<file path="src/rtl/fpu_csr_queue.sv">
// fpu_csr_queue: memory-mapped FPU front end with queued commands and results.
// Ports:
//   Clk, RstN                 clock, asynchronous active-low reset
//   ChipSelect/Write/Read     bus strobes, Address selects one of eight registers
//   WriteData / ReadData      bus data in / registered bus data out
//   a_operand/b_operand/Operation, fpu_valid, fpu_ready   command handshake to the FPU
//   fpu_res_valid, FPU_Output, Exception/Overflow/Underflow   result pulse from the FPU
//   Irq                       registered interrupt
module fpu_csr_queue #(
   parameter int DATA_W = 32,
   parameter int OP_W   = 4,
   parameter int DEPTH  = 4
) (
   input  logic              Clk,
   input  logic              RstN,
   input  logic              ChipSelect,
   input  logic              Write,
   input  logic              Read,
   input  logic [2:0]        Address,
   input  logic [DATA_W-1:0] WriteData,
   output logic [DATA_W-1:0] ReadData,
   output logic [DATA_W-1:0] a_operand,
   output logic [DATA_W-1:0] b_operand,
   output logic [OP_W-1:0]   Operation,
   output logic              fpu_valid,
   input  logic              fpu_ready,
   input  logic              fpu_res_valid,
   input  logic [DATA_W-1:0] FPU_Output,
   input  logic              Exception,
   input  logic              Overflow,
   input  logic              Underflow,
   output logic              Irq
);
   localparam int AW = $clog2(DEPTH);
   localparam int CW = 2*DATA_W + OP_W;
   localparam int RW = DATA_W + 3;
   localparam logic [AW:0] FULL = (AW+1)'(DEPTH);

   typedef enum logic [1:0] {S_IDLE, S_ISSUE, S_WAIT} state_t;
   state_t r_state, w_state_n;

   logic [CW-1:0]     r_cmd_mem [DEPTH];
   logic [RW-1:0]     r_res_mem [DEPTH];
   logic [AW-1:0]     r_cmd_wp, r_cmd_rp, r_res_wp, r_res_rp;
   logic [AW:0]       r_cmd_cnt, r_res_cnt;
   logic [DATA_W-1:0] r_a, r_b;
   logic [OP_W-1:0]   r_op;
   logic              r_irq_en, r_cmd_ovf, r_res_unf, r_discard;

   logic              w_wr, w_rd, w_cmd_wr, w_cmd_push, w_cmd_ovf_set, w_flush;
   logic              w_issue, w_res_rd, w_res_pop, w_res_unf_set, w_res_push;
   logic              w_flags_wr;
   logic [CW-1:0]     w_cmd_head;
   logic [RW-1:0]     w_res_head;
   logic [DATA_W-1:0] w_status, w_rd_val;

   assign w_wr          = ChipSelect & Write;
   assign w_rd          = ChipSelect & Read;
   assign w_cmd_wr      = w_wr & (Address == 3'd3);
   // Fullness uses the count before any same-cycle issue pop.
   assign w_cmd_push    = w_cmd_wr & (r_cmd_cnt != FULL);
   assign w_cmd_ovf_set = w_cmd_wr & (r_cmd_cnt == FULL);
   assign w_flush       = w_wr & (Address == 3'd6) & WriteData[1];
   assign w_flags_wr    = w_wr & (Address == 3'd7);
   // Issue only when a result slot is free, so the later push can never overflow.
   assign w_issue       = (r_state == S_IDLE) & (r_cmd_cnt != '0) & (r_res_cnt != FULL);
   assign w_res_rd      = w_rd & (Address == 3'd4);
   assign w_res_pop     = w_res_rd & (r_res_cnt != '0);
   assign w_res_unf_set = w_res_rd & (r_res_cnt == '0);
   assign w_res_push    = (r_state == S_WAIT) & fpu_res_valid & ~r_discard;
   assign w_cmd_head    = r_cmd_mem[r_cmd_rp];
   assign w_res_head    = r_res_mem[r_res_rp];
   assign fpu_valid     = (r_state == S_ISSUE);

   always_comb begin
      w_state_n = r_state;
      case (r_state)
         S_IDLE:  w_state_n = w_issue ? S_ISSUE : S_IDLE;
         S_ISSUE: w_state_n = fpu_ready ? S_WAIT : S_ISSUE;
         S_WAIT:  w_state_n = fpu_res_valid ? S_IDLE : S_WAIT;
         default: w_state_n = S_IDLE;
      endcase
   end

   always_comb begin
      w_status        = '0;
      w_status[0]     = (r_cmd_cnt == '0);
      w_status[1]     = (r_cmd_cnt == FULL);
      w_status[2]     = (r_res_cnt == '0);
      w_status[3]     = (r_res_cnt == FULL);
      w_status[4]     = (r_state != S_IDLE);
      w_status[5]     = r_cmd_ovf;
      w_status[6]     = r_res_unf;
      w_status[9:7]   = (r_res_cnt != '0) ? w_res_head[RW-1:DATA_W] : 3'b000;
      w_status[23:16] = 8'(r_cmd_cnt);
      w_status[31:24] = 8'(r_res_cnt);
      w_rd_val        = '0;
      case (Address)
         3'd0:    w_rd_val = r_a;
         3'd1:    w_rd_val = r_b;
         3'd2:    w_rd_val = DATA_W'(r_op);
         3'd4:    w_rd_val = (r_res_cnt != '0) ? w_res_head[DATA_W-1:0] : '0;
         3'd5:    w_rd_val = w_status;
         3'd6:    w_rd_val = DATA_W'(r_irq_en);
         3'd7:    w_rd_val = DATA_W'({r_res_unf, r_cmd_ovf});
         default: w_rd_val = '0;
      endcase
   end

   always_ff @(posedge Clk) begin
      if (w_cmd_push)
         r_cmd_mem[r_cmd_wp] <= {r_a, r_b, r_op};
      if (w_res_push)
         r_res_mem[r_res_wp] <= {Underflow, Overflow, Exception, FPU_Output};
   end

   always_ff @(posedge Clk or negedge RstN) begin
      if (!RstN) begin
         r_state   <= S_IDLE;
         r_cmd_wp  <= '0;
         r_cmd_rp  <= '0;
         r_res_wp  <= '0;
         r_res_rp  <= '0;
         r_cmd_cnt <= '0;
         r_res_cnt <= '0;
         r_a       <= '0;
         r_b       <= '0;
         r_op      <= '0;
         r_irq_en  <= 1'b0;
         r_cmd_ovf <= 1'b0;
         r_res_unf <= 1'b0;
         r_discard <= 1'b0;
         ReadData  <= '0;
         a_operand <= '0;
         b_operand <= '0;
         Operation <= '0;
         Irq       <= 1'b0;
      end else begin
         r_state   <= w_state_n;
         r_cmd_wp  <= w_flush ? '0 : r_cmd_wp + AW'(w_cmd_push);
         r_cmd_rp  <= w_flush ? '0 : r_cmd_rp + AW'(w_issue);
         r_res_wp  <= w_flush ? '0 : r_res_wp + AW'(w_res_push);
         r_res_rp  <= w_flush ? '0 : r_res_rp + AW'(w_res_pop);
         r_cmd_cnt <= w_flush ? '0 : r_cmd_cnt + (AW+1)'(w_cmd_push) - (AW+1)'(w_issue);
         r_res_cnt <= w_flush ? '0 : r_res_cnt + (AW+1)'(w_res_push) - (AW+1)'(w_res_pop);
         if (w_wr && Address == 3'd0)
            r_a <= WriteData;
         if (w_wr && Address == 3'd1)
            r_b <= WriteData;
         if (w_wr && Address == 3'd2)
            r_op <= WriteData[OP_W-1:0];
         if (w_wr && Address == 3'd6)
            r_irq_en <= WriteData[0];
         // A new event wins over a same-cycle clear.
         r_cmd_ovf <= w_cmd_ovf_set | (r_cmd_ovf & ~(w_flags_wr & WriteData[0]));
         r_res_unf <= w_res_unf_set | (r_res_unf & ~(w_flags_wr & WriteData[1]));
         // A flush marks any command already handed to the FPU so its result is dropped.
         r_discard <= (w_state_n == S_IDLE) ? 1'b0 : (r_discard | w_flush);
         if (w_rd)
            ReadData <= w_rd_val;
         if (w_issue)
            {a_operand, b_operand, Operation} <= w_cmd_head;
         Irq <= r_irq_en & ((r_res_cnt != '0) | r_cmd_ovf | r_res_unf);
      end
   end
endmodule
</file>
<file path="config.mk">
export PLATFORM = asap7
export DESIGN_NAME = fpu_csr_queue
export DESIGN_NICKNAME = d
export VERILOG_FILES = /design/src/rtl/fpu_csr_queue.sv
export SDC_FILE = /design/constraint.sdc
export NUM_CORES = 1
export LEC_CHECK = 0
export ABC_AREA = 1
export BUFFER_PORTS_ARGS = -buffer_cell BUFx2_ASAP7_75t_R
export CAP_MARGIN = 10
export CORE_MARGIN = 1
export CORE_UTILIZATION = 55
export CORNER = BC
export CTS_CLUSTER_DIAMETER = 5
export CTS_CLUSTER_SIZE = 8
export DETAILED_ROUTE_END_ITERATION = 10
export GPL_TIMING_DRIVEN = 0
export PLACE_DENSITY = 0.78
export SETUP_SLACK_MARGIN = 2.0
export SYNTH_ARGS = -nofsm -noshare
export SYNTH_HDL_FRONTEND = slang
export SYNTH_SLANG_ARGS = --single-unit
</file>
<file path="constraint.sdc">
# times in ps, capacitances in fF
create_clock -name Clk -period 250 [get_ports Clk]
set_input_delay 25 -clock Clk [delete_from_list [all_inputs] [get_ports Clk]]
set_output_delay 25 -clock Clk [all_outputs]
set_load 5 [all_outputs]
</file>
==> results.sh, run 1 <==
export IMPL_status="finished clean"
export IMPL_finalHoldViolCount=0
export IMPL_multi_input_area_um2=178.1
export IMPL_wl_m4_mm=1.519
export IMPL_final_area_um2=496.8
export IMPL_startpoint_type="flop"
export IMPL_io_buffers=175
export IMPL_dr_pass1_iters=4
export IMPL_switchingPower_mw=6.820
export IMPL_slew_violations=0
export IMPL_max_vdd_ir_drop_mv=18.09
export IMPL_pin_count=179
export IMPL_ys_seq_elements=601
export IMPL_p_seq_share_pct=35.5
export IMPL_wl_m3_mm=5.681
export IMPL_wl_mm=11.12
export IMPL_final_setup_viol_count=0
export IMPL_yosysSeqAreaShare_pct=47.41
export IMPL_holdWs_ps=3.285
export IMPL_synth_cell_type_count=33
export IMPL_power_frac_comb_pct=36.2
export IMPL_netSwitchingFraction_pct=34.86
export IMPL_cts_tree="built"
export IMPL_cp_max_fo=6
export IMPL_root_buffer="BUFx8"
export IMPL_drt_m2_wl_mm=3.525
export IMPL_dpl_worst_slack_ps=-41.55
export IMPL_drc=0
export IMPL_numCtsBuffers=93
export IMPL_layout_nets=3937
export IMPL_placed_cells=3661
export IMPL_fp_coreArea_um2=730.5
export IMPL_ys_top_cells_by_area="DFFHQNx1 30%, DFFASRHQNx1 18%, AO21x1 13%"
export IMPL_final_cells=4175
export IMPL_die_h_um=29.12
export IMPL_arrival_ps=307
export IMPL_finalWeightedCongestion=0.6076
export IMPL_power_density_nw_per_um2=39380
export IMPL_clk_path_buf_depth=3
export IMPL_cts_sinks=601
export IMPL_syn_area_um2=404.5
export IMPL_final_common_cell="BUFx2"
export IMPL_place_area_um2=434.0
export IMPL_grt_pass1_wl_mm=16.34
export IMPL_end_kind="flop"
export IMPL_min_path_type="input port to flop"
export IMPL_cap_viol_max_count=0
export IMPL_seq_area_um2=191.8
export IMPL_grt_pass1_vias=27580
export IMPL_yosys_area_top_type_share_pct=29.70
export IMPL_dr_total_vias=30640
export IMPL_finClkSkew_ps=9.972
export IMPL_cpLargestDelayFamily="simple AND/OR/NAND/NOR gates"
export IMPL_p_clk_share_pct=28.4
export IMPL_grt_max_degree=57
export IMPL_power_leakage_nw=279.0
export IMPL_area_growth_pct=22.81
export IMPL_hpwl_mm=7.680
export IMPL_drtIter0Drc=528
export IMPL_finalPower_mw=19.56
export IMPL_tightest_slew_ps=183.8
export IMPL_fp_row_count=100
export IMPL_final_cell_mix="714 x BUFx2, 603 x AO21x1, 428 x INVx1, 412 x DFFHQNx1, 348 x NAND2x1"
export IMPL_max_stage_delay_ps=37
export IMPL_die_area_um2=847.9
export IMPL_clk_pin_slew_ps=8
export IMPL_yosysWarnings=1
export IMPL_drive_gt1_share_pct=26.07
export IMPL_grt_ovfl_total=0
export IMPL_min_period_over_period_pct=97.25
export IMPL_fin_setup_tns_ps=0
export IMPL_die_x_um=29.12
export IMPL_layout_setup_ws_ps=6.873
export IMPL_synth_cells=3044
export IMPL_path_cells="BUFx2 > NAND3x2 > INVx3 > NOR2x2 > NAND3x2 > AO21x2 > FAx1 > XOR2x2 > XOR2x2 > NOR2x1"
export IMPL_start_util_pct=55.38
export IMPL_syn_mean_instance_area_um2=0.1329
export IMPL_clock_fmax_mhz=4113
export IMPL_path_class="flop to flop"
export IMPL_fin_crit_ps=243.1
export IMPL_relSlewSlack_pct=42.57
export IMPL_synth_area_leader_cell="DFFHQNx1"
export IMPL_htree_levels=3
export IMPL_grtUsageTotal_pct=15.55
export IMPL_grt_setup_unrepaired="false"
export IMPL_wl_per_cell_um=2.664
export IMPL_fill_cells=3592
export IMPL_path_buf_inv=2
export IMPL_diodes=0
export IMPL_clkLatencyLatePin_ps=80
export IMPL_critPathRequiredTime_ps=314
export IMPL_crit_path_top_delay_cell="DFFASRHQNx1"
export IMPL_final_core_util_pct=68.01
export IMPL_ant_nets=0
export IMPL_viasPerCell=7.339
export IMPL_p_int_mw=12.74
==> state kept, by name (all words and copies together), names as in the netlist, 2 cells and up <==
register	count
r_res_cnt	3
r_res_rp	2
r_a	32
r_op	4
r_cmd_wp	2
r_state	2
Operation	4
r_b	32
r_cmd_cnt	3
r_cmd_rp	2
a_operand	32
r_cmd_mem	272
r_res_mem	140
b_operand	32
r_res_wp	2
ReadData	32
==> repair_timing <==
item	in CTS	in global routing
hold endpoints to repair	277	0
hold buffers	333	0
resized for setup	5	14
setup buffers	7	13
endpoints found under the setup margin	14	63
pin swaps	3	10
==> path summary, 6_finish.rpt <==
kind / from / endpoint / slack, ps / cells past startpoint
worst max-delay path: r_res_cnt[0] / r_res_cnt[2] / 7 / 10
min in group asynchronous: RstN / b_operand[14] / 16 / 6
worst min register to register: r_res_mem[3][30] / r_res_mem[3][30] / 35 / 1
max in group asynchronous: RstN / r_a[26] / 138 / 7
worst max register to register: r_res_cnt[0] / r_res_cnt[2] / 7 / 10
worst min-delay path: WriteData[12] / r_a[12] / 3 / 6
==> cell families after synthesis <==
group	synth area share, %
AOI/OAI and AO/OA	29.51
buffers and inverters	8.676
and+or+nand+nor	14.13
DFF	47.41
xor gates and xnor gates	0.1586
adders and majority gates	0.1009
other	0.01081
==> per-layer routing <==
layer / vias up / part of all wire, % / global-route usage (%)
M3: 2325 / 51 / 33.17
M5: 0 / 3.6 / 3.838
M4: 322 / 14 / 4.436
M2: 16740 / 32 / 34.36
M1: 11260 / - / -
M6: 0 / 0 / 0
M7: - / 0 / 0
==> tightest hold or removal path, cell delays in order <==
cell and delay, ps:
BUFx2 10, BUFx2 12, BUFx2 12, INVx1 10, NOR2x1 10, AO21x1 13
==> power groups by stage <==
stage	logic, mW	registers (mW)	clock network, mW
after floorplan	5.55	6.86	0
after global placement	6.60	7.00	0
after detailed placement	6.66	7.01	0
after CTS	6.93	6.93	5.53
after global routing	7.33	7.01	5.68
final	7.08	6.94	5.55
==> Yosys cell counts <==
| cell | number |
|---|---|
| AND2x2 | 11 |
| AND2x4 | 1 |
| AND3x1 | 10 |
| AND4x1 | 5 |
| AO21x1 | 604 |
| AO22x1 | 7 |
| AOI21x1 | 110 |
| AOI221x1 | 19 |
| AOI22x1 | 7 |
| BUFx2 | 176 |
| BUFx3 | 23 |
| BUFx4f | 10 |
| BUFx6f | 1 |
| DFFASRHQNx1 | 189 |
| DFFHQNx1 | 412 |
| FAx1 | 2 |
| INVx1 | 429 |
| INVx2 | 3 |
| NAND2x1 | 349 |
| NAND2x2 | 5 |
| NAND3x1 | 11 |
| NAND3x2 | 3 |
| NOR2x1 | 218 |
| NOR2x2 | 5 |
| NOR3x1 | 1 |
| OA21x2 | 82 |
| OAI21x1 | 335 |
| OAI22x1 | 3 |
| OR3x1 | 2 |
| OR4x1 | 5 |
| OR5x1 | 1 |
| TIEHIx1 | 1 |
| XOR2x2 | 4 |
==> final cells by class <==
| class | count | share of cell area (%) |
|---|---|---|
| repair buffers | 531 | 8.042 |
| multi-input cells | 1800 | 35.85 |
| clock inverters | 12 | 0.3757 |
| tie cells | 189 | 1.664 |
| clock buffers | 149 | 6.856 |
| plain buffers | 210 | 3.305 |
| flip-flops and latches | 601 | 38.61 |
| well taps | 251 | 1.473 |
| inverters | 432 | 3.824 |
No activity file was read; power rests on OpenSTA's default activity.
==> inputs of run 2 (changes only) <==
--- a/config.mk
+++ b/config.mk
@@ -8,7 +8,7 @@
 export ABC_AREA = 1
 export BUFFER_PORTS_ARGS = -buffer_cell BUFx2_ASAP7_75t_R
 export CAP_MARGIN = 10
-export CORE_MARGIN = 1
+export CORE_MARGIN = 1.5
 export CORE_UTILIZATION = 55
 export CORNER = BC
 export CTS_CLUSTER_DIAMETER = 5
@@ -16,7 +16,7 @@
 export DETAILED_ROUTE_END_ITERATION = 10
 export GPL_TIMING_DRIVEN = 0
 export PLACE_DENSITY = 0.78
-export SETUP_SLACK_MARGIN = 2.0
+export SETUP_SLACK_MARGIN = 30.0
 export SYNTH_ARGS = -nofsm -noshare
 export SYNTH_HDL_FRONTEND = slang
 export SYNTH_SLANG_ARGS = --single-unit
==> run 2 against run 1 <==
Non-clock buffer count shrank 42. Maximum frequency grew 7.4%. Sequential share of layout area shrank 0.061 points. Combinational power grew 0.6%. Cell area grew 0.16%. Largest cell class unchanged.
==> results.sh, run 2 (same netlist as run 1, synthesis figures left out) <==
export IMPL_holdWs_ps=4.192
export IMPL_arrival_ps=290
export IMPL_finClkSkew_ps=9.211
export IMPL_drive_gt1_share_pct=25.50
export IMPL_pin_count=179
export IMPL_min_period_over_period_pct=90.55
export IMPL_critPathRequiredTime_ps=314
export IMPL_layout_nets=3894
export IMPL_final_setup_viol_count=0
export IMPL_path_class="flop to flop"
export IMPL_die_area_um2=907.2
export IMPL_final_core_util_pct=68.80
export IMPL_dr_total_vias=30830
export IMPL_drc=0
export IMPL_clkLatencyLatePin_ps=81
export IMPL_fp_coreArea_um2=723.2
export IMPL_area_growth_pct=23.00
export IMPL_clock_fmax_mhz=4418
export IMPL_numCtsBuffers=91
export IMPL_min_path_type="input port to flop"
export IMPL_grt_pass1_wl_mm=16.43
export IMPL_startpoint_type="flop"
export IMPL_grt_max_degree=70
export IMPL_slew_violations=0
export IMPL_tightest_slew_ps=257.7
export IMPL_max_vdd_ir_drop_mv=21.32
export IMPL_wl_mm=11.32
export IMPL_cts_sinks=601
export IMPL_clk_pin_slew_ps=9
export IMPL_final_common_cell="BUFx2"
export IMPL_grt_setup_unrepaired="true"
export IMPL_start_util_pct=55.93
export IMPL_finalPower_mw=19.64
export IMPL_dr_pass1_iters=4
export IMPL_die_h_um=30.12
export IMPL_root_buffer="BUFx8"
export IMPL_viasPerCell=7.464
export IMPL_fill_cells=3348
export IMPL_cts_tree="built"
export IMPL_finalWeightedCongestion=0.6175
export IMPL_fin_crit_ps=226.4
export IMPL_drtIter0Drc=509
export IMPL_top_regs="r_cmd_mem (272), r_res_mem (140)"
export IMPL_die_x_um=30.12
export IMPL_htree_levels=3
export IMPL_relSlewSlack_pct=19.47
export IMPL_r2r_start="r_res_cnt[2]"
export IMPL_finalHoldViolCount=0
export IMPL_grtUsageTotal_pct=14.65
export IMPL_cp_max_fo=4
export IMPL_clk_path_buf_depth=3
export IMPL_power_leakage_nw=286.3
export IMPL_diodes=0
export IMPL_power_density_nw_per_um2=39480
export IMPL_end_kind="flop"
export IMPL_io_buffers=175
export IMPL_largest_reg_flops=272
export IMPL_status="finished clean"
export IMPL_min_from="WriteData[18]"
export IMPL_ant_nets=0
export IMPL_fp_row_count=99
export IMPL_grt_ovfl_total=0
export IMPL_critPathLaunch="r_res_cnt[2]"
export IMPL_grt_pass1_vias=28350
export IMPL_cap_viol_max_count=0
export IMPL_hpwl_mm=7.950
export IMPL_wl_per_cell_um=2.742
export IMPL_final_cell_mix="610 x BUFx2, 604 x AO21x1, 425 x INVx1, 412 x DFFHQNx1, 345 x NAND2x1"
export IMPL_largest_register="r_cmd_mem"
run 2: worst paths after layout:
kind	endpoint	slack, ps	cells past startpoint
setup / recovery	r_res_cnt[2]	24	9
hold / removal	r_b[18]	4	6
setup reg to reg	r_res_cnt[2]	24	9
hold reg to reg	r_res_mem[1][3]	35	1
max in group asynchronous	r_cmd_wp[0]	129	6
min in group asynchronous	a_operand[8]	12	6
run 2: cell type report:
cell class | count | area (um2) | share of cell area [%]
plain buffers | 210 | 19.35 | 3.889
clock inverters | 7 | 1.298 | 0.2608
tie cells | 189 | 8.267 | 1.662
repair buffers | 489 | 37.24 | 7.484
multi-input cells | 1801 | 178.8 | 35.93
clock buffers | 153 | 34.57 | 6.948
inverters | 432 | 19.03 | 3.824
flip-flops and latches | 601 | 191.8 | 38.55
well taps | 248 | 7.232 | 1.453
run 2: metrics by stage:
stage / instances / setup slack, ps / instance area (um2) / TNS [ps]
finish: 4130 / 23.63 / 497.5 / 0
global route: 4130 / 17.81 / 497.5 / 0
CTS: 4115 / 18.88 / 493.1 / 0
detailed placement: 3657 / -17.91 / 433.9 / -43.66
global placement: 3655 / -32.46 / 433.2 / -3208
floorplan: 3232 / 3.957 / 413.2 / 0
run 2: metal layers:
layer	routed length (um)	vias up	GRT usage [%]	part of all wire [%]
M7	20	-	0.2651	0.18
M4	1603	338	4.469	14
M5	358	12	3.307	3.2
M6	32	6	0.2968	0.28
M2	3437	16780	30.52	30
M3	5872	2523	32.41	52
M1	-	11170	-	-
run 2: power by group:
part | leakage [nW] | total, mW | internal (mW) | switching [mW]
registers | 83.5 | 6.95 | 5.89 | 1.06
logic | 169 | 7.12 | 3.13 | 4.00
clock network | 34.1 | 5.57 | 3.77 | 1.79
total | 286 | 19.6 | 12.8 | 6.85
run 2: critical path, stage by stage, from the launching register on:
cell         delay [ps]
DFFASRHQNx1          54
NAND3x2              30
INVx3                10
NOR2x2               12
NAND3x2               9
AO21x1               19
FAx1                 18
XOR2x2               29
XOR2x2               20
NOR2x1                8
run 2: timing repair:
| item | 4_1_cts | 5_1_grt |
|---|---|---|
| cloned | 0 | 4 |
| pin swaps | 9 | 7 |
| endpoints found under the setup margin | 381 | 366 |
| gates resized for setup | 31 | 102 |
| hold endpoints to repair | 292 | 0 |
| setup buffers | 27 | 11 |
| hold buffers | 271 | 0 |
==> inputs of run 3 (changes only) <==
--- a/config.mk
+++ b/config.mk
@@ -7,7 +7,6 @@
 export LEC_CHECK = 0
 export ABC_AREA = 1
 export BUFFER_PORTS_ARGS = -buffer_cell BUFx2_ASAP7_75t_R
-export CAP_MARGIN = 10
 export CORE_MARGIN = 1.5
 export CORE_UTILIZATION = 55
 export CORNER = BC
@@ -16,6 +15,7 @@
 export DETAILED_ROUTE_END_ITERATION = 10
 export GPL_TIMING_DRIVEN = 0
 export PLACE_DENSITY = 0.78
+export REMOVE_ABC_BUFFERS = 1
 export SETUP_SLACK_MARGIN = 30.0
 export SYNTH_ARGS = -nofsm -noshare
 export SYNTH_HDL_FRONTEND = slang
==> run 3 against run 2 <==
Sequential share of layout area shrank 2.2 points. Maximum frequency fell by 7.6%. First-iteration DRC count is 34% higher. Largest power group unchanged. Clock power fell by 3%.
==> results.sh, run 3 (same netlist as run 1, synthesis figures left out) <==
export IMPL_clkLatencyLatePin_ps=80
export IMPL_reg2reg_to="r_cmd_mem[3][55]"
export IMPL_wl_per_cell_um=2.843
export IMPL_layout_nets=3919
export IMPL_min_period_over_period_pct=97.98
export IMPL_final_cells=4160
export IMPL_grt_max_degree=65
export IMPL_min_path_type="input port to flop"
export IMPL_dr_total_vias=31970
export IMPL_fp_row_count=99
export IMPL_status="finished clean"
export IMPL_finalHoldViolCount=0
export IMPL_fp_coreArea_um2=723.2
export IMPL_htree_levels=3
export IMPL_final_core_util_pct=72.99
export IMPL_grt_setup_unrepaired="true"
export IMPL_area_growth_pct=30.49
export IMPL_relSlewSlack_pct=44.10
export IMPL_r2r_worst_path_cells=12
export IMPL_final_cell_mix="601 x AO21x1, 508 x BUFx2, 417 x INVx1, 412 x DFFHQNx1, 335 x OAI21x1"
export IMPL_finClkSkew_ps=9.394
export IMPL_wl_m4_mm=1.823
export IMPL_largest_reg_flops=272
export IMPL_drive_gt1_share_pct=29.19
export IMPL_diodes=0
export IMPL_path_class="flop to flop"
export IMPL_dr_pass1_iters=4
export IMPL_max_vdd_ir_drop_mv=13.51
export IMPL_critPathLaunch="r_cmd_cnt[2]"
export IMPL_hpwl_mm=5.979
export IMPL_power_density_nw_per_um2=38850
export IMPL_cts_tree="built"
export IMPL_slew_violations=0
export IMPL_tightest_slew_ps=178.9
export IMPL_drtIter0Drc=682
export IMPL_numCtsBuffers=89
export IMPL_pin_count=179
export IMPL_end_kind="flop"
export IMPL_min_path_cells=6
export IMPL_largest_register="r_cmd_mem"
export IMPL_viasPerCell=7.684
export IMPL_critPathRequiredTime_ps=311
export IMPL_root_buffer="BUFx8"
export IMPL_fin_setup_tns_ps=0
export IMPL_clock_fmax_mhz=4083
export IMPL_ant_nets=0
export IMPL_final_setup_viol_count=0
export IMPL_startpoint_type="flop"
export IMPL_layout_setup_ws_ps=5.053
export IMPL_io_buffers=178
export IMPL_die_x_um=30.12
export IMPL_drc=0
export IMPL_final_common_cell="AO21x1"
export IMPL_cap_viol_max_count=0
export IMPL_drt_m2_wl_mm=3.374
export IMPL_start_util_pct=55.93
export IMPL_wl_m3_mm=6.069
export IMPL_reg2reg_setup_slack_ps=5
export IMPL_fin_crit_ps=244.9
export IMPL_r2r_start="r_cmd_cnt[2]"
export IMPL_finalWeightedCongestion=0.5630
export IMPL_dpl_worst_slack_ps=-152.0
export IMPL_grt_pass1_wl_mm=15.78
export IMPL_power_leakage_nw=343.4
export IMPL_die_area_um2=907.2
export IMPL_wl_mm=11.83
export IMPL_min_to="r_res_mem[2][20]"
export IMPL_min_from="FPU_Output[20]"
export IMPL_placed_cells=3501
export IMPL_cp_max_fo=7
export IMPL_top_regs="r_cmd_mem (272), r_res_mem (140)"
export IMPL_grt_ovfl_total=0
export IMPL_grt_pass1_vias=28390
export IMPL_clk_path_buf_depth=3
export IMPL_grtUsageTotal_pct=13.81
export IMPL_finalPower_mw=20.51
export IMPL_die_h_um=30.12
export IMPL_cts_sinks=601
export IMPL_clk_pin_slew_ps=8
export IMPL_arrival_ps=306
run 3: layout make-up:
type | instances | area, um2
Fill cell | 2896 | 195.3
Timing Repair inverter | 2 | 0.2333
Clock buffer | 156 | 33.32
Timing Repair Buffer | 716 | 78.97
Tap cell | 248 | 7.232
Clock inverter | 7 | 1.516
Inverter | 432 | 19.89
Multi-Input combinational cell | 1809 | 186.6
Tie cell | 189 | 8.267
Sequential cell | 601 | 191.8
run 3: power by group:
| part | internal (mW) | switching (mW) | leakage (nW) | total (mW) |
|---|---|---|---|---|
| clock network | 3.61 | 1.81 | 32.7 | 5.42 |
| logic | 3.84 | 4.25 | 227 | 8.09 |
| registers | 5.89 | 1.10 | 83.5 | 6.99 |
run 3: critical path, stage by stage, from the launching register on:
cell	delay [ps]
DFFASRHQNx1	45
INVx2	14
NAND3x2	11
BUFx6f	17
NAND3x2	12
NOR2x2	15
BUFx6f	16
NAND2x2	10
BUFx16f	17
BUFx16f	15
BUFx16f	21
NAND2x1	10
OAI21x1	6
run 3: per-stage QoR:
step                      hold slack (ps)  cell area [um2]
after global placement              34.04            416.8
after global routing               0.9899            527.8
after floorplan                     8.097            396.6
final                               4.479            527.8
after CTS                         0.01644            504.5
after detailed placement            33.46            433.3
run 3: repair_timing:
item | in CTS | in global routing
setup buffers | 82 | 60
endpoints found under the setup margin | 498 | 365
resized for setup | 81 | 217
pin swaps | 29 | 59
cloned | 32 | 45
hold buffers | 275 | 2
hold endpoints to repair | 368 | 2
run 3: worst max path at each step:
stage | endpoint | slack [ps] | cells past startpoint
after floorplan | Operation[0] | -569 | 5
after global placement | b_operand[3] | -1023 | 5
after detailed placement | ReadData[16] | -152 | 5
after CTS | r_res_cnt[2] | 17 | 9
after global routing | r_cmd_mem[3][47] | 2 | 12
final | r_cmd_mem[3][55] | 5 | 12
run 3: layer usage:
layer | track usage [%] | part of all wire (%) | vias to the layer above
M2 | 30.13 | 29 | 17290
M4 | 3.220 | 15 | 447
M3 | 30.36 | 51 | 2989
M5 | 3.311 | 4.7 | 4
M7 | 0 | 0 | -
M6 | 0 | 0.025 | 0
M1 | - | - | 11230
